This design was run with a modified .lib file in place of the original IHP SG13G2 PDK's. Gate delays, capacitances and power were changed (see the excerpt below), so these are not the results of the original IHP SG13G2. The PDK's .lef, .gds and wire RC files are unchanged.

### src/rtl/dlatch_bank.sv
// Clocked bank of gated latch channels with per-channel gates and a snapshot serial scan-out.
// Optional change-detect pulses on chg are built only when DLATCH_BANK_CHG_EN is defined.
//
// state   | meaning
// --------+------------------------------------------------------------
// S_IDLE  | no scan in progress; scan_start takes a snapshot of q
// S_SHIFT | snapshot shifting out LSB first, one bit per cycle
module dlatch_bank #(
    parameter int WIDTH         = 8,
    parameter int CHANNELS      = 4,
    parameter bit EN_ACTIVE_LOW = 1'b0
) (
    input  logic                      clk,
    input  logic                      rst,
    input  logic [CHANNELS*WIDTH-1:0] d,
    input  logic [CHANNELS-1:0]       en,
    output logic [CHANNELS*WIDTH-1:0] q,
    output logic [CHANNELS*WIDTH-1:0] q_n,
    input  logic                      scan_start,
    output logic                      scan_busy,
    output logic                      scan_out,
    output logic                      scan_done
`ifdef DLATCH_BANK_CHG_EN
    ,
    output logic [CHANNELS-1:0]       chg
`endif
);

    localparam int N     = CHANNELS * WIDTH;
    localparam int CNT_W = (N > 1) ? $clog2(N) : 1;
    localparam logic [CNT_W-1:0] CNT_LAST = CNT_W'(N - 1);

    typedef enum logic {
        S_IDLE,
        S_SHIFT
    } state_t;

    state_t            state;
    state_t            state_nxt;
    logic [N-1:0]      q_reg;
    logic [N-1:0]      shadow;
    logic [CNT_W-1:0]  cnt;
    logic [CHANNELS-1:0] gate;
    logic              start_acc;
    logic              shift_last;

    assign gate = EN_ACTIVE_LOW ? ~en : en;

    always_ff @(posedge clk) begin
        if (rst) begin
            q_reg <= '0;
        end else begin
            for (int c = 0; c < CHANNELS; c++) begin
                if (gate[c]) begin
                    q_reg[c*WIDTH +: WIDTH] <= d[c*WIDTH +: WIDTH];
                end
            end
        end
    end

    // q and q_n both come straight off q_reg so they can never disagree.
    assign q   = q_reg;
    assign q_n = ~q_reg;

    always_ff @(posedge clk) begin
        if (rst) begin
            state <= S_IDLE;
        end else begin
            state <= state_nxt;
        end
    end

    always_comb begin
        state_nxt  = state;
        start_acc  = 1'b0;
        shift_last = 1'b0;
        case (state)
            S_IDLE: begin
                if (scan_start) begin
                    state_nxt = S_SHIFT;
                    start_acc = 1'b1;
                end
            end
            S_SHIFT: begin
                if (cnt == CNT_LAST) begin
                    state_nxt  = S_IDLE;
                    shift_last = 1'b1;
                end
            end
            default: state_nxt = S_IDLE;
        endcase
    end

    // Snapshot takes the pre-capture q, so captures on the start edge are not in the stream.
    always_ff @(posedge clk) begin
        if (rst) begin
            shadow    <= '0;
            cnt       <= '0;
            scan_done <= 1'b0;
        end else begin
            scan_done <= shift_last;
            if (start_acc) begin
                shadow <= q_reg;
                cnt    <= '0;
            end else if (state == S_SHIFT) begin
                shadow <= shadow >> 1;
                cnt    <= cnt + CNT_W'(1);
            end
        end
    end

    assign scan_busy = (state == S_SHIFT);
    assign scan_out  = (state == S_SHIFT) & shadow[0];

`ifdef DLATCH_BANK_CHG_EN
    always_ff @(posedge clk) begin
        if (rst) begin
            chg <= '0;
        end else begin
            for (int c = 0; c < CHANNELS; c++) begin
                chg[c] <= gate[c] && (d[c*WIDTH +: WIDTH] != q_reg[c*WIDTH +: WIDTH]);
            end
        end
    end
`endif

endmodule

### config.mk
export PLATFORM = ihp-sg13g2
export DESIGN_NAME = dlatch_bank
export DESIGN_NICKNAME = d
export VERILOG_FILES = /design/src/rtl/dlatch_bank.sv
export SDC_FILE = /design/constraint.sdc
export NUM_CORES = 1
export LEC_CHECK = 0
export ABC_AREA = 0
export BUFFER_PORTS_ARGS = -buffer_cell sg13g2_buf_4
export CORE_MARGIN = 20
export CORE_UTILIZATION = 48
export DETAILED_ROUTE_END_ITERATION = 7
export LIB_FILES = /design/modified/sg13g2_stdcell_typ_1p20V_25C.lib
export MAX_ROUTING_LAYER = Metal4
export PLACE_DENSITY_LB_ADDON = 0.08
export SYNTH_ARGS = -nofsm -noshare
export SYNTH_HDL_FRONTEND = slang
export SYNTH_SLANG_ARGS = --single-unit
### constraint.sdc
create_clock -name clk -period 0.8 [get_ports clk]
set_input_delay 0.08 -clock clk [delete_from_list [all_inputs] [get_ports clk]]
set_output_delay 0.08 -clock clk [all_outputs]
set_load 0.05 [all_outputs]
### ihp-sg13g2_excerpts/config.mk
# Some lines of ihp-sg13g2/config.mk
# The design's config.mk overrides what is set with ?=.
export DONT_USE_CELLS += \
sg13g2_lgcp_1 \
sg13g2_sighold \
sg13g2_slgcp_1 \
sg13g2_dfrbp_2
export IO_PLACER_V ?= Metal2
export IO_PLACER_H ?= Metal3
export MIN_ROUTING_LAYER    ?= Metal2
export MAX_ROUTING_LAYER    ?= Metal5
### ihp-sg13g2_excerpts/tech.lef
# Some lines of ihp-sg13g2/lef/sg13g2_tech.lef
LAYER Metal1
  TYPE ROUTING ;
  DIRECTION HORIZONTAL ;
  PITCH 0.42 ;
  WIDTH 0.16 ;
END Metal1
LAYER Metal2
  TYPE ROUTING ;
  DIRECTION VERTICAL ;
  PITCH 0.48 ;
  WIDTH 0.20 ;
END Metal2
LAYER Metal3
  TYPE ROUTING ;
  DIRECTION HORIZONTAL ;
  PITCH 0.42 ;
  WIDTH 0.20 ;
END Metal3
LAYER Metal4
  TYPE ROUTING ;
  DIRECTION VERTICAL ;
  PITCH 0.48 ;
  WIDTH 0.20 ;
END Metal4
LAYER Metal5
  TYPE ROUTING ;
  DIRECTION HORIZONTAL ;
  PITCH 0.42 ;
  WIDTH 0.20 ;
END Metal5
# Some lines of ihp-sg13g2/lef/sg13g2_stdcell.lef
SITE CoreSite
  CLASS CORE ;
  SIZE 0.48 BY 3.78 ;
END CoreSite
### ihp-sg13g2_excerpts/setRC.tcl
# Some lines of ihp-sg13g2/setRC.tcl
# kohm/um and pF/um, for estimates until the routed wires are extracted.
set_layer_rc -layer Metal2 -resistance 2.53519E-03 -capacitance 1.69121E-04
set_layer_rc -layer Metal3 -resistance 1.54329E-03 -capacitance 1.82832E-04
set_layer_rc -layer Metal4 -resistance 6.31424E-04 -capacitance 1.66454E-04
set_layer_rc -layer Metal5 -resistance 6.84051E-04 -capacitance 8.57431E-05
set_wire_rc -signal -resistance 2.07259E-03 -capacitance 1.73072E-04
set_wire_rc -clock -resistance 2.48603E-03 -capacitance 1.44812E-04
### ihp-sg13g2_excerpts/modified/cells.lib
/* modified .lib (not the original values) */
/* Excerpt of the modified library that the flow read. Cells: for some kinds of gate, the type with
   the most total area after synthesis of run 1. It also covers part of the worst setup path after
   layout of run 1. Some of that path's arcs have their delay table, with only the index points near
   the path's slews and loads. The other tables are samples, cut to their first index points. Other
   cells, attributes and tables are omitted. */
/* /design/modified/sg13g2_stdcell_typ_1p20V_25C.lib (modified) */
library (sg13g2_stdcell_typ_1p20V_25C) {
  delay_model : table_lookup;
  capacitive_load_unit (1,pf);
  leakage_power_unit : "1pW";
  time_unit : "1ns";
  voltage_unit : "1V";
  nom_voltage : 1.2;
  power_lut_template (POWER_7x7ds1) {
    variable_1 : input_transition_time;
    variable_2 : total_output_net_capacitance;
  }
  lu_table_template (TIMING_DELAY_7x7ds1) {
    variable_1 : input_net_transition;
    variable_2 : total_output_net_capacitance;
  }
  power_lut_template (passive_POWER_7x1ds1) {
    variable_1 : input_transition_time;
  }
  cell (sg13g2_a21oi_1) {
    area : 9.072;
    cell_leakage_power : 97.3055;
    pin (Y) {
      direction : "output";
      function : "!((A1*A2)+B1)";
      max_capacitance : 0.3;
      timing () {
        related_pin : "A1";
        timing_sense : negative_unate;
        timing_type : combinational;
        cell_rise (TIMING_DELAY_7x7ds1) {
          index_1 ("0.0186, 0.0966");
          index_2 ("0.001, 0.0234, 0.039");
          values ( \
            "0.0473793, 0.18049, 0.271423", \
            "0.0733743, 0.213274, 0.304635" \
          );
        }
      }
      internal_power () {
        related_pin : "B1";
        rise_power (POWER_7x7ds1) {
          index_1 ("0.0186, 0.0966, 0.174");
          index_2 ("0.001, 0.0234");
          values ( \
            "0.00178587, 0.00214219", \
            "0.00173854, 0.00194401", \
            "0.00186117, 0.00188305" \
          );
        }
      }
    }
    pin (A1) {
      direction : "input";
      capacitance : 0.00304406;
    }
    pin (A2) {
      direction : "input";
      capacitance : 0.00307998;
    }
    pin (B1) {
      direction : "input";
      capacitance : 0.00290707;
    }
  }
  cell (sg13g2_and2_1) {
    area : 9.072;
    cell_leakage_power : 162.38;
    pin (X) {
      direction : "output";
      function : "(A*B)";
      max_capacitance : 0.3;
      timing () {
        related_pin : "A";
        timing_sense : positive_unate;
        timing_type : combinational;
        cell_rise (TIMING_DELAY_7x7ds1) {
          index_1 ("0.0186, 0.0966");
          index_2 ("0.001, 0.0234");
          values ( \
            "0.0483972, 0.0986099", \
            "0.0718957, 0.122819" \
          );
        }
      }
    }
    pin (A) {
      direction : "input";
      capacitance : 0.00287309;
    }
    pin (B) {
      direction : "input";
      capacitance : 0.00286582;
    }
  }
  cell (sg13g2_buf_16) {
    area : 45.36;
    pin (X) {
      direction : "output";
      function : "A";
      max_capacitance : 4.8;
      timing () {
        related_pin : "A";
        timing_sense : positive_unate;
        timing_type : combinational;
        cell_rise (TIMING_DELAY_7x7ds1) {
          index_1 ("0.0186, 0.0966");
          index_2 ("0.001, 0.3744");
          values ( \
            "0.0492532, 0.114349", \
            "0.0823768, 0.148523" \
          );
        }
      }
    }
    pin (A) {
      direction : "input";
      capacitance : 0.0168794;
    }
  }
  cell (sg13g2_buf_8) {
    area : 23.5872;
    cell_leakage_power : 658.056;
    pin (X) {
      direction : "output";
      function : "A";
      max_capacitance : 2.4;
      timing () {
        related_pin : "A";
        timing_sense : positive_unate;
        timing_type : combinational;
        cell_rise (TIMING_DELAY_7x7ds1) {
          index_1 ("0.0186, 0.0966, 0.174");
          index_2 ("0.001, 0.1872, 0.312");
          values ( \
            "0.049166, 0.113266, 0.151869", \
            "0.0824371, 0.147572, 0.186043", \
            "0.104083, 0.170945, 0.209334" \
          );
        }
      }
    }
    pin (A) {
      direction : "input";
      capacitance : 0.00848012;
    }
  }
  cell (sg13g2_dfrbpq_1) {
    area : 48.9888;
    cell_leakage_power : 694.302;
    pin (Q) {
      direction : "output";
      function : "IQ";
      max_capacitance : 0.3;
    }
    pin (CLK) {
      direction : "input";
      capacitance : 0.00329592;
      internal_power () {
        rise_power (passive_POWER_7x1ds1) {
          index_1 ("0.0186, 0.0966, 0.174");
          values ( \
            "0.00872697, 0.0084218, 0.00844265" \
          );
        }
      }
    }
    pin (D) {
      direction : "input";
      capacitance : 0.00168935;
    }
    pin (RESET_B) {
      direction : "input";
      capacitance : 0.00605313;
    }
    ff (IQ,IQN) {
      clear : "RESET_B'";
      clocked_on : "CLK";
      next_state : "D";
    }
  }
  cell (sg13g2_dfrbpq_2) {
    area : 50.8032;
    pin (Q) {
      direction : "output";
      function : "IQ";
      max_capacitance : 0.6;
      timing () {
        related_pin : "CLK";
        timing_sense : non_unate;
        timing_type : rising_edge;
        cell_rise (TIMING_DELAY_7x7ds1) {
          index_1 ("0.0186, 0.0966, 0.174");
          index_2 ("0.001, 0.0468");
          values ( \
            "0.197625, 0.282309", \
            "0.241933, 0.326606", \
            "0.272244, 0.356898" \
          );
        }
      }
    }
    pin (CLK) {
      direction : "input";
      capacitance : 0.00330708;
    }
    pin (D) {
      direction : "input";
      capacitance : 0.0016937;
    }
    pin (RESET_B) {
      direction : "input";
      capacitance : 0.00610556;
    }
    ff (IQ,IQN) {
      clear : "RESET_B'";
      clocked_on : "CLK";
      next_state : "D";
    }
  }
  cell (sg13g2_inv_1) {
    area : 5.4432;
    cell_leakage_power : 67.4134;
    pin (Y) {
      direction : "output";
      function : "!(A)";
      max_capacitance : 0.3;
      timing () {
        related_pin : "A";
        timing_sense : negative_unate;
        timing_type : combinational;
        cell_rise (TIMING_DELAY_7x7ds1) {
          index_1 ("0.0186, 0.0966");
          index_2 ("0.001, 0.0234");
          values ( \
            "0.0215929, 0.0891417", \
            "0.0418251, 0.133748" \
          );
        }
      }
    }
    pin (A) {
      direction : "input";
      capacitance : 0.00326889;
    }
  }
  cell (sg13g2_mux2_1) {
    area : 18.144;
    cell_leakage_power : 327.631;
    pin (X) {
      direction : "output";
      function : "(!S*A0)+(S*A1)";
      max_capacitance : 0.3;
      timing () {
        related_pin : "A0";
        timing_sense : positive_unate;
        timing_type : combinational;
        cell_rise (TIMING_DELAY_7x7ds1) {
          index_1 ("0.0186, 0.0966, 0.174");
          index_2 ("0.001, 0.0234");
          values ( \
            "0.0777625, 0.147273", \
            "0.112718, 0.182556", \
            "0.136505, 0.207222" \
          );
        }
      }
    }
    pin (A0) {
      direction : "input";
      capacitance : 0.00289177;
    }
    pin (A1) {
      direction : "input";
      capacitance : 0.00299999;
    }
    pin (S) {
      direction : "input";
      capacitance : 0.00525232;
    }
  }
  cell (sg13g2_nand2_1) {
    area : 7.2576;
    cell_leakage_power : 88.5577;
    pin (Y) {
      direction : "output";
      function : "!(A*B)";
      max_capacitance : 0.3;
      timing () {
        related_pin : "A";
        timing_sense : negative_unate;
        timing_type : combinational;
        cell_rise (TIMING_DELAY_7x7ds1) {
          index_1 ("0.0186, 0.0966");
          index_2 ("0.001, 0.0234");
          values ( \
            "0.0249898, 0.0955463", \
            "0.0480762, 0.142464" \
          );
        }
      }
      internal_power () {
        related_pin : "B";
        rise_power (POWER_7x7ds1) {
          index_1 ("0.0186, 0.0966");
          index_2 ("0.001, 0.0234");
          values ( \
            "0.00168797, 0.00181564", \
            "0.00155596, 0.00169785" \
          );
        }
      }
    }
    pin (A) {
      direction : "input";
      capacitance : 0.00317452;
    }
    pin (B) {
      direction : "input";
      capacitance : 0.00327593;
    }
  }
  cell (sg13g2_nor3_1) {
    area : 9.072;
    cell_leakage_power : 144.528;
    pin (Y) {
      direction : "output";
      function : "!(A+B+C)";
      max_capacitance : 0.3;
      timing () {
        related_pin : "A";
        timing_sense : negative_unate;
        timing_type : combinational;
        cell_rise (TIMING_DELAY_7x7ds1) {
          index_1 ("0.0186, 0.0966");
          index_2 ("0.001, 0.0234, 0.039");
          values ( \
            "0.0752313, 0.27009, 0.403899", \
            "0.100293, 0.296924, 0.431153" \
          );
        }
      }
    }
    pin (A) {
      direction : "input";
      capacitance : 0.00264966;
    }
    pin (B) {
      direction : "input";
      capacitance : 0.00265959;
    }
    pin (C) {
      direction : "input";
      capacitance : 0.00255091;
    }
  }
  cell (sg13g2_o21ai_1) {
    area : 9.072;
    cell_leakage_power : 151.968;
    pin (Y) {
      direction : "output";
      function : "!((A1+A2)*B1)";
      max_capacitance : 0.3;
      timing () {
        related_pin : "A1";
        timing_sense : negative_unate;
        timing_type : combinational;
        cell_rise (TIMING_DELAY_7x7ds1) {
          index_1 ("0.0186, 0.0966");
          index_2 ("0.001, 0.0234");
          values ( \
            "0.0501311, 0.16772", \
            "0.0715112, 0.192024" \
          );
        }
      }
    }
    pin (A1) {
      direction : "input";
      capacitance : 0.00401214;
    }
    pin (A2) {
      direction : "input";
      capacitance : 0.00397531;
    }
    pin (B1) {
      direction : "input";
      capacitance : 0.00381946;
    }
  }
  cell (sg13g2_tiehi) {
    area : 7.2576;
    cell_leakage_power : 51.0982;
    pin (L_HI) {
      direction : "output";
      function : "1";
    }
  }
  cell (sg13g2_xor2_1) {
    area : 14.5152;
    cell_leakage_power : 208.843;
    pin (X) {
      direction : "output";
      function : "(A^B)";
      max_capacitance : 0.3;
      timing () {
        related_pin : "A";
        timing_sense : non_unate;
        timing_type : combinational;
        cell_rise (TIMING_DELAY_7x7ds1) {
          index_1 ("0.0186, 0.0966, 0.174");
          index_2 ("0.001, 0.0234");
          values ( \
            "0.0387593, 0.12584", \
            "0.0576441, 0.147686", \
            "0.069201, 0.166076" \
          );
        }
      }
    }
    pin (A) {
      direction : "input";
      capacitance : 0.00517074;
    }
    pin (B) {
      direction : "input";
      capacitance : 0.00462205;
    }
  }
}
Results with the modified .lib:
======== Cells and area after synthesis of run 1, for the excerpt's cell types ========
cells by type
  cell type                      count  area of all instances (um^2)
  dfrbpq_1                       71     3478.2
  nand2_1                        94     682.2
  a21oi_1                        65     589.7
  mux2_1                         26     471.7
  buf_8                          9      212.3
  buf_16                         4      181.4
  inv_1                          33     179.6
  nor3_1                         3      27.2
  and2_1                         2      18.1
  xor2_1                         1      14.5
  o21ai_1                        1      9.1
  tiehi                          1      7.3
  types not in the excerpt (15)  74     785.6
  all cells                      384    6657.0

======== Slew, load and delay along the final worst setup path of run 1 ========
Loads are pin plus wire capacitance. Wire resistance can move a delay away from a plain table lookup.
launch
  path type ............................... flip-flop to output port
  clock arrival at the launching flip-flop .. 0.2877 ns
arc by arc
  cell type  arc       edges         wire delay to the input (ns)  input transition (ns)  load (pF)  arc delay (ns)
  dfrbpq_2   CLK -> Q  rise -> rise  0.0000                        0.0307                 0.0134     0.2274
  buf_8      A -> X    rise -> rise  0.0001                        0.0480                 0.0257     0.0702
  buf_16     A -> X    rise -> rise  0.0004                        0.0237                 0.0146     0.0538
  and2_1     A -> X    rise -> rise  0.0003                        0.0158                 0.0106     0.0690
  buf_8      A -> X    rise -> rise  0.0001                        0.0399                 0.0527     0.0758
end of the path
  arrival time ............................ 0.7855 ns
  required time ........................... 0.7200 ns
  slack ................................... -0.0655 ns

Results with the modified .lib:
==> metrics.cfg, run 1 <==
[power]
clockPowerShare_pct = 32.1
p_leak_nw = 273
p_comb_share_pct = 15.3
power.share.sequential_pct = 52.6
switchingPower_w = 0.00185
internal_power_w = 0.00582
vdd_drop_max_mv = 20.8
power-per-cell-area_nw_per_um2 = 734
swShare_pct = 24.2

[sta]
max-slew-margin-rel_pct = 93.3
hold_violations = 1
number_of_max_fanout_violations_in_the_final_report = 1
hold-worst-slack_ns = -0.00168
tightest_slew_ns = 0.168
finClkSkew_ns = 0.00446
setup_total_negative_slack_ns = -0.282
slew_violations = 0
finalWorstSetupSlack_ns = -0.0655
max_clk_rate_mhz = 1160
setup_violations_final = 11
min_period_ns = 0.866
finalCritPeriodShare_pct = 108
rsz0062_at_grt = true

[setup_path]
cpMaxStageDelayCell = dfrbpq_2
worst-r2r-cell-count = 5
worstPathCellList = buf_8 -> buf_16 -> and2_1 -> buf_8
timing.rr.end = shadow[26]$_SDFFE_PP0P_
critical_path.endpoint_type = primary output
worstPathArrival_ns = 0.79
timing.critical_path.max_delay_family = flip-flops
startpoint_of_the_lowest_slack_register_to_register_path = scan_busy$_SDFF_PP0_
cp-startpoint = scan_busy$_SDFF_PP0_
cp.depth = 4
crit_required_ns = 0.72
worst_setup_sp_type = flop
timing.critical_path.fanout_max = 3
critical_path_buf_inv_count = 3
critical-path-max-stage-delay_ns = 0.23
timing.reg2reg.setup_slack_ns = -0.05
crit_path_frequent_cell = buf_8
critical_path_class = flop to primary output
end_point_of_the_critical_path = scan_out

[job]
drv.max_cap_violation_count = 0

[detailed_routing]
routed_wirelength_mm = 13.9
viasPerCell = 4.77
drt-wirelength-per-cell_um = 20.4
detail_route.first_pass.iterations = 4
antenna_left = 0
vias = 3247
drc = 0
drc_violation_total_after_the_first_tritonroute_iteration = 144

[die]
dieWidth_um = 158
design.core.area_um2 = 13300
dieHeight_um = 158
top_level_pins = 106
initial_core_util_pct = 49.9
num_tap_cells = 0
num_rows = 30
dieArea_um2 = 24900

[finish]
nets = 707
final_common_cell = buf_4
postLayoutCoreUtil_pct = 78.4
synthToLayoutAreaGrowth_pct = 57.0
stdcell_area_um2 = 10500
layout_common_cells = buf_4 (98), nand2_1 (93), tiehi (71)
drive_gt1_share_pct = 32.2
antenna-diode-count = 0

[grt]
number_of_global_route_vias_before_repair = 3299
grt_start_max_net_pins = 17
grt.total_usage_pct = 10.4
overflow = 0
grt_first_pass_wirelength_mm = 21.0
antenna_found_initial = 0

[place]
number_of_buffers_added_on_ports = 105
globalplace.congestion = 0.678
dpl_cell_area_um2 = 8710
place.detailed.hpwl_mm = 9.69

[clocking]
numCtsBuffers = 17
clockRootBuffer = buf_4
clk_pin_slew_ns = 0.03
ctsLongestPathBuffers = 2
h-tree-depth = 4
insertion_delay_ns = 0.29
cts_tree = built
clock_sink_count = 71

[synth]
syn_avg_cell_area_um2 = 17.3
synth_seq_cells = 71
synth.distinct_cells = 27
ys_warn_count = 1
postSynthCellCount = 384
synth_seq_area_share_pct = 52.2
syn-cell-area_um2 = 6660

[worst_hold_path]
timing.hold.worst.class = input pin to flop

[outcome]
failing_checks = hold timing, fanout limit, setup timing
status = finished with violations

[cell usage after synthesis, drive strengths merged]
cell,number,share of area (%)
nor3,3,0.41
a21oi,70,9.9
xor2,1,0.22
nand4,1,0.16
tiehi,1,0.11
and2,2,0.27
inv,35,3.0
dfrbpq,71,52
o21ai,1,0.14
nand2b,35,4.8
buf,24,7.2
a221oi,2,0.44
nor2,1,0.11
mux2,32,8.9
and4,1,0.22
and3,1,0.19
dlygate4sd1,1,0.22
nand3,3,0.41
nand2,99,11
[final cells by class]
type / count / area [µm²]
Multi-Input combinational cell: 252 / 2500
Sequential cell: 71 / 3540
Tie cell: 71 / 515
Clock inverter: 1 / 5.44
Fill cell: 546 / 2880
Timing Repair Buffer: 220 / 3120
Inverter: 35 / 223
Clock buffer: 31 / 552
[routing by layer]
layer | vias to the layer above | routed length [µm] | GRT usage, %
Metal3 | 34 | 5790 | 11.1
Metal4 | 0 | 196 | 0
Metal5 | - | 0 | -
Metal2 | 1411 | 7940 | 19.9
Metal1 | 1802 | - | -
[power by group through the flow]
| stage | combinational [W] | sequential [W] | clock, W |
|---|---|---|---|
| after floorplan | 0.000556 | 0.00418 | 0 |
| after global placement | 0.000957 | 0.00406 | 0 |
| after detailed placement | 0.000969 | 0.00406 | 0 |
| after CTS | 0.00109 | 0.00403 | 0.00252 |
| after global routing | 0.00126 | 0.00405 | 0.00265 |
| final | 0.00117 | 0.00403 | 0.00247 |
[timing repair]
action / CTS / global route
endpoints found under the hold margin: 32 / 0
gates resized for setup: 16 / 52
setup endpoints to repair: 20 / 78
setup buffers: 4 / 24
hold buffers: 39 / 0
pin swaps: 1 / 1
gates cloned: 0 / 0
[worst min path at each step]
stage,from,end,cells past startpoint
2_1_floorplan,d[8],q[8]$_SDFFE_PP0P_,2
3_3_place_gp,d[19],q[19]$_SDFFE_PP0P_,3
3_5_place_dp,d[19],q[19]$_SDFFE_PP0P_,3
4_1_cts,rst,shadow[7]$_SDFFE_PP0P_,3
5_1_grt,rst,shadow[7]$_SDFFE_PP0P_,3
6_report,en[0],q[0]$_SDFFE_PP0P_,3
[cell families (layout without fill, tap and decap cells)]
kind of cell / count (synthesis) / after routing / share of synthesized area [%]
and+or+nand+nor: 146 / 146 / 17.6
AOI/OAI and AO/OA: 73 / 73 / 10.5
DFF: 71 / 71 / 52.2
buffers and inverters: 60 / 287 / 10.4
muxes: 32 / 32 / 8.89
other: 1 / 71 / 0.109
xor gates and xnor gates: 1 / 1 / 0.218
[worst min-delay path, stage by stage]
cell and delay, ns:
buf_4 0.07, nand2_1 0.04, a21oi_1 0.06
[through the flow]
stage	power, W	hold slack (ns)	setup WS (ns)	cells
floorplan	0.00473	0.198	-0.0411	454
global placement	0.00501	0.257	0.0262	584
detailed placement	0.00503	0.258	-0.0215	584
CTS	0.00763	0.00769	-0.0781	658
global route	0.00795	0.0105	-0.107	681
finish	0.00767	-0.00168	-0.0655	681
Note: power is estimated with default switching activity, not from simulation.
==> run 2, diff against run 1 <==
Settings changed: RECOVER_POWER set to 25.
Results with the modified .lib:
==> metrics.cfg, run 2 (synthesized netlist as in run 1, its figures left out) <==
[setup_path]
cpMaxStageDelayCell = dfrbpq_2
critical-path-max-stage-delay_ns = 0.23
worst-r2r-cell-count = 5
timing.critical_path.max_delay_family = flip-flops
critical_path.endpoint_type = primary output
worstPathCellList = buf_8 -> buf_16 -> and2_1 -> buf_8
timing.rr.end = shadow[26]$_SDFFE_PP0P_
worst_setup_sp_type = flop
worstPathArrival_ns = 0.79
critical_path_class = flop to primary output
timing.critical_path.fanout_max = 3
critical_path_buf_inv_count = 3
crit_required_ns = 0.72
timing.reg2reg.setup_slack_ns = -0.05
startpoint_of_the_lowest_slack_register_to_register_path = scan_busy$_SDFF_PP0_
crit_path_frequent_cell = buf_8

[worst_hold_path]
hold_path_depth = 3
timing.hold.worst.class = input pin to flop
timing.hold.worst_endpoint = q[0]$_SDFFE_PP0P_
min_from = en[0]

[sta]
max-slew-margin-rel_pct = 93.3
max_clk_rate_mhz = 1150
slew_violations = 0
min_period_ns = 0.866
rsz0062_at_grt = true
finClkSkew_ns = 0.00445
finalCritPeriodShare_pct = 108
number_of_max_fanout_violations_in_the_final_report = 1
setup_violations_final = 12
hold-worst-slack_ns = -0.00251
finalWorstSetupSlack_ns = -0.0659
hold_violations = 1
tightest_slew_ns = 0.169

[job]
drv.max_cap_violation_count = 0

[die]
design.core.area_um2 = 13300
dieArea_um2 = 24900
dieWidth_um = 158
top_level_pins = 106
initial_core_util_pct = 49.9
num_tap_cells = 0
dieHeight_um = 158
num_rows = 30

[outcome]
status = finished with violations
failing_checks = hold timing, fanout limit, setup timing

[place]
dpl_cell_area_um2 = 8710
globalplace.congestion = 0.678
place.detailed.hpwl_mm = 9.69
placed_cells = 584
number_of_buffers_added_on_ports = 105

[grt]
grt.metal4_usage_pct = 0
antenna_found_initial = 0
grt_start_max_net_pins = 17
use_metal2_pct = 19.9
grt.metal3_usage_pct = 11.1
grt.total_usage_pct = 10.4
grt_first_pass_wirelength_mm = 21.0
global_route.peak_usage_layer = Metal2
number_of_global_route_vias_before_repair = 3299
overflow = 0

[clocking]
insertion_delay_ns = 0.29
ctsLongestPathBuffers = 2
clk_pin_slew_ns = 0.03
numCtsBuffers = 17
clock_sink_count = 71
h-tree-depth = 4
cts_tree = built
clockRootBuffer = buf_4

[power]
p_leak_nw = 272
clockPowerShare_pct = 32.2
power.share.sequential_pct = 52.5
internal_power_w = 0.00580
power-per-cell-area_nw_per_um2 = 735
vdd_drop_max_mv = 21.0
swShare_pct = 24.2
p_comb_share_pct = 15.3
switchingPower_w = 0.00185

[finish]
nets = 707
final.fill_count = 555
synthToLayoutAreaGrowth_pct = 56.5
layout_common_cells = buf_4 (98), nand2_1 (93), tiehi (71)
antenna-diode-count = 0
drive_gt1_share_pct = 29.5
stdcell_area_um2 = 10400
postLayoutCoreUtil_pct = 78.1
instances_no_fill = 681
final_common_cell = buf_4

[detailed_routing]
antenna_left = 0
drt-wirelength-per-cell_um = 20.4
viasPerCell = 4.75
routed_wirelength_mm = 13.9
vias = 3232
drc_violation_total_after_the_first_tritonroute_iteration = 141
drc = 0
detail_route.first_pass.iterations = 4

## run 2: cell count changes in the layout (fill, tap and decap cells not counted)
| cell | change |
|---|---|
| dfrbpq_1 | +18 |
| dfrbpq_2 | -18 |
## run 2: per-stage QoR
stage	hold WS [ns]	power, W	setup TNS [ns]	worst slack, ns
finish	-0.00251	0.00766	-0.284	-0.0659
global route	0.0105	0.00794	-2.18	-0.107
CTS	0.00769	0.00763	-0.410	-0.0781
detailed placement	0.258	0.00503	-0.0338	-0.0215
global placement	0.257	0.00501	0	0.0262
floorplan	0.198	0.00473	-0.390	-0.0411
## run 2: power by group through the flow
stage          logic (W)  registers (W)  clock network (W)
2_1_floorplan   0.000556        0.00418                  0
3_3_place_gp    0.000957        0.00406                  0
3_5_place_dp    0.000969        0.00406                  0
4_1_cts          0.00109        0.00403            0.00252
5_1_grt          0.00126        0.00403            0.00265
6_report         0.00117        0.00402            0.00247
## run 2: layer usage
layer,vias up,wire length [µm]
Metal1,1804,-
Metal5,-,0
Metal3,30,5760
Metal4,0,200
Metal2,1398,7900
## run 2: how the worst max path moves through the flow
stage | startpoint | end | depth (start not counted)
global placement | scan_busy$_SDFF_PP0_ | shadow[1]$_SDFFE_PP0P_ | 4
global route | scan_busy$_SDFF_PP0_ | scan_out | 4
CTS | scan_busy$_SDFF_PP0_ | scan_out | 4
floorplan | scan_busy$_SDFF_PP0_ | cnt[3]$_SDFFE_PP0P_ | 5
finish | scan_busy$_SDFF_PP0_ | scan_out | 4
detailed placement | cnt[2]$_SDFFE_PP0P_ | scan_busy$_SDFF_PP0_ | 3
## run 2: worst reg2reg max path, delay by kind of cell (launching register included)
kind,cells,stage delay (ns)
compound gates,1,0.09
simple gates,1,0.08
buf+inv,3,0.30
flops,1,0.23
## run 2: layout make-up
class,instances,area (µm²),share of cell area (%)
tie,71,515,4.95
clock inverter,1,5.44,0.0522
sequential,71,3510,33.6
multi-input combinational,252,2500,24.0
timing repair buffer,220,3120,29.9
inverter,35,223,2.14
clock buffer,31,552,5.29
## run 2: repair_timing
| item | CTS | global route |
|---|---|---|
| hold buffers | 39 | 0 |
| pin swaps | 1 | 1 |
| setup endpoints to repair | 20 | 78 |
| cloned | 0 | 0 |
| setup buffers | 4 | 24 |
| hold endpoints to repair | 32 | 0 |
| gates resized for setup | 16 | 52 |
==> run 3, diff against run 2 <==
Settings changed: CORE_UTILIZATION 48 to 54.
Clock period 0.8 ns to 0.9 ns, I/O delays scaled along.
Results with the modified .lib:
==> metrics.cfg, run 3 (synthesized netlist as in run 1, its figures left out) <==
[detailed_routing]
dr.max_layer_used = Metal4
viasPerCell = 4.91
metal2Wirelength_mm = 7.96
detail_route.first_pass.iterations = 4
drc = 0
metal3_wirelength_mm = 5.41
antenna_left = 0
dr_wl_metal4_um = 452
drt-wirelength-per-cell_um = 21.4
drc_violation_total_after_the_first_tritonroute_iteration = 137
routed_wirelength_mm = 13.8
vias = 3164

[power]
power-per-cell-area_nw_per_um2 = 660
power.share.sequential_pct = 55.8
internal_power_w = 0.00483
p_comb_share_pct = 14.8
p_leak_nw = 212
swShare_pct = 24.6
switchingPower_w = 0.00157
clockPowerShare_pct = 29.4
vdd_drop_max_mv = 8.26

[place]
placed_cells = 576
dpl_cell_area_um2 = 8530
number_of_buffers_added_on_ports = 105
place.detailed.hpwl_mm = 10.1
placement.setup.worst_slack_ns = 0.0547
globalplace.congestion = 0.691

[setup_path]
critical_path_class = flop to primary output
worst_setup_sp_type = flop
critical-path-max-stage-delay_ns = 0.23
crit_path_frequent_cell = buf_8
critical_path_buf_inv_count = 3
timing.critical_path.max_delay_family = flip-flops
timing.critical_path.fanout_max = 3
worstPathArrival_ns = 0.79
crit_required_ns = 0.81
critical_path.endpoint_type = primary output
cpMaxStageDelayCell = dfrbpq_2
worstPathCellList = buf_8 -> buf_16 -> and2_2 -> buf_8

[finish]
layout_common_cells = buf_4 (101), nand2_1 (94), tiehi (71)
antenna-diode-count = 0
instances_no_fill = 645
stdcell_area_um2 = 9690
multi_input_area_um2 = 2480
final.fill_count = 431
seq_area_um2 = 3480
synthToLayoutAreaGrowth_pct = 45.6
drive_gt1_share_pct = 23.7
final_common_cell = buf_4
nets = 677

[die]
dieHeight_um = 151
initial_core_util_pct = 57.0
top_level_pins = 106
design.core.area_um2 = 11700
dieArea_um2 = 22800
num_tap_cells = 0
dieWidth_um = 151
num_rows = 28

[grt]
grt.total_usage_pct = 12.0
grt_first_pass_wirelength_mm = 22.0
grt_start_max_net_pins = 17
number_of_global_route_vias_before_repair = 3346
overflow = 0
antenna_found_initial = 0

[sta]
min_period_ns = 0.882
finClkSkew_ns = 0.00304
max-slew-margin-rel_pct = 91.8
tightest_slew_ns = 0.204
max_clk_rate_mhz = 1130
hold_violations = 0
rsz0062_at_grt = true
setup_total_negative_slack_ns = 0
number_of_max_fanout_violations_in_the_final_report = 1
hold-worst-slack_ns = 0.0470
finalWorstSetupSlack_ns = 0.0181
setup_violations_final = 0
slew_violations = 0
finalCritPeriodShare_pct = 98.0

[job]
drv.max_cap_violation_count = 0

[clocking]
ctsLongestPathBuffers = 2
clk_pin_slew_ns = 0.03
clockRootBuffer = buf_4
numCtsBuffers = 17
clock_sink_count = 71
h-tree-depth = 4
cts_tree = built
insertion_delay_ns = 0.29

[worst_hold_path]
timing.hold.worst.class = input pin to flop

[outcome]
status = finished with violations
failing_checks = fanout limit

==> run 3: cell count changes in the layout (fill, tap and decap cells not counted), sizes merged <==
cell / before / now
dlygate4sd1: 0 / 1
buf: 213 / 168
inv: 36 / 44
==> run 3: power by group through the flow <==
stage / logic [W] / registers (W) / clock network [W]
after floorplan: 0.000483 / 0.00370 / 0
after global placement: 0.000825 / 0.00360 / 0
after detailed placement: 0.000839 / 0.00360 / 0
after CTS: 0.000936 / 0.00357 / 0.00192
after global routing: 0.00103 / 0.00358 / 0.00204
final: 0.000949 / 0.00357 / 0.00188
==> run 3: area by class of cell <==
type                    instances  share of cell area, %
flip-flops and latches         71                   35.9
repair buffers                190                   26.6
multi-input cells             252                   25.6
tie cells                      71                   5.32
clock buffers                  17                   4.04
inverters                      35                   2.04
clock inverters                 9                  0.505
==> run 3: what timing repair did <==
item	4_1_cts	5_1_grt
pin swaps	0	1
resized for setup	9	7
hold buffers	38	0
hold endpoints to repair	32	0
endpoints found under the setup margin	2	9
setup buffers	2	3
==> run 3: path summary, 6_finish.rpt <==
kind / slack (ns) / cells past startpoint / to / from
hold reg to reg: 0.35 / 2 / shadow[13]$_SDFFE_PP0P_ / shadow[14]$_SDFFE_PP0P_
setup reg to reg: 0.06 / 3 / q[15]$_SDFFE_PP0P_ / q[15]$_SDFFE_PP0P_
hold / removal: 0.05 / 3 / q[24]$_SDFFE_PP0P_ / en[3]
setup / recovery: 0.02 / 4 / scan_out / scan_busy$_SDFF_PP0_
==> run 3: metrics by stage <==
step / util (%) / power [W]
3_5_place_dp: 73.0 / 0.00444
5_1_grt: 83.0 / 0.00665
3_3_place_gp: 73.0 / 0.00442
2_1_floorplan: - / 0.00418
6_report: 83.0 / 0.00640
4_1_cts: 82.7 / 0.00643
==> run 3: metal layers <==
layer | vias to the layer above | track usage, %
Metal5 | - | -
Metal4 | 0 | 0.123
Metal2 | 1345 | 24.7
Metal1 | 1744 | -
Metal3 | 75 | 11.4
==> run 3: worst reg2reg max path: stages (launching register included) <==
cell and delay [ns]:
dfrbpq_2 0.23, nand2b_1 0.07, a21oi_1 0.07, dlygate4sd3_1 0.33
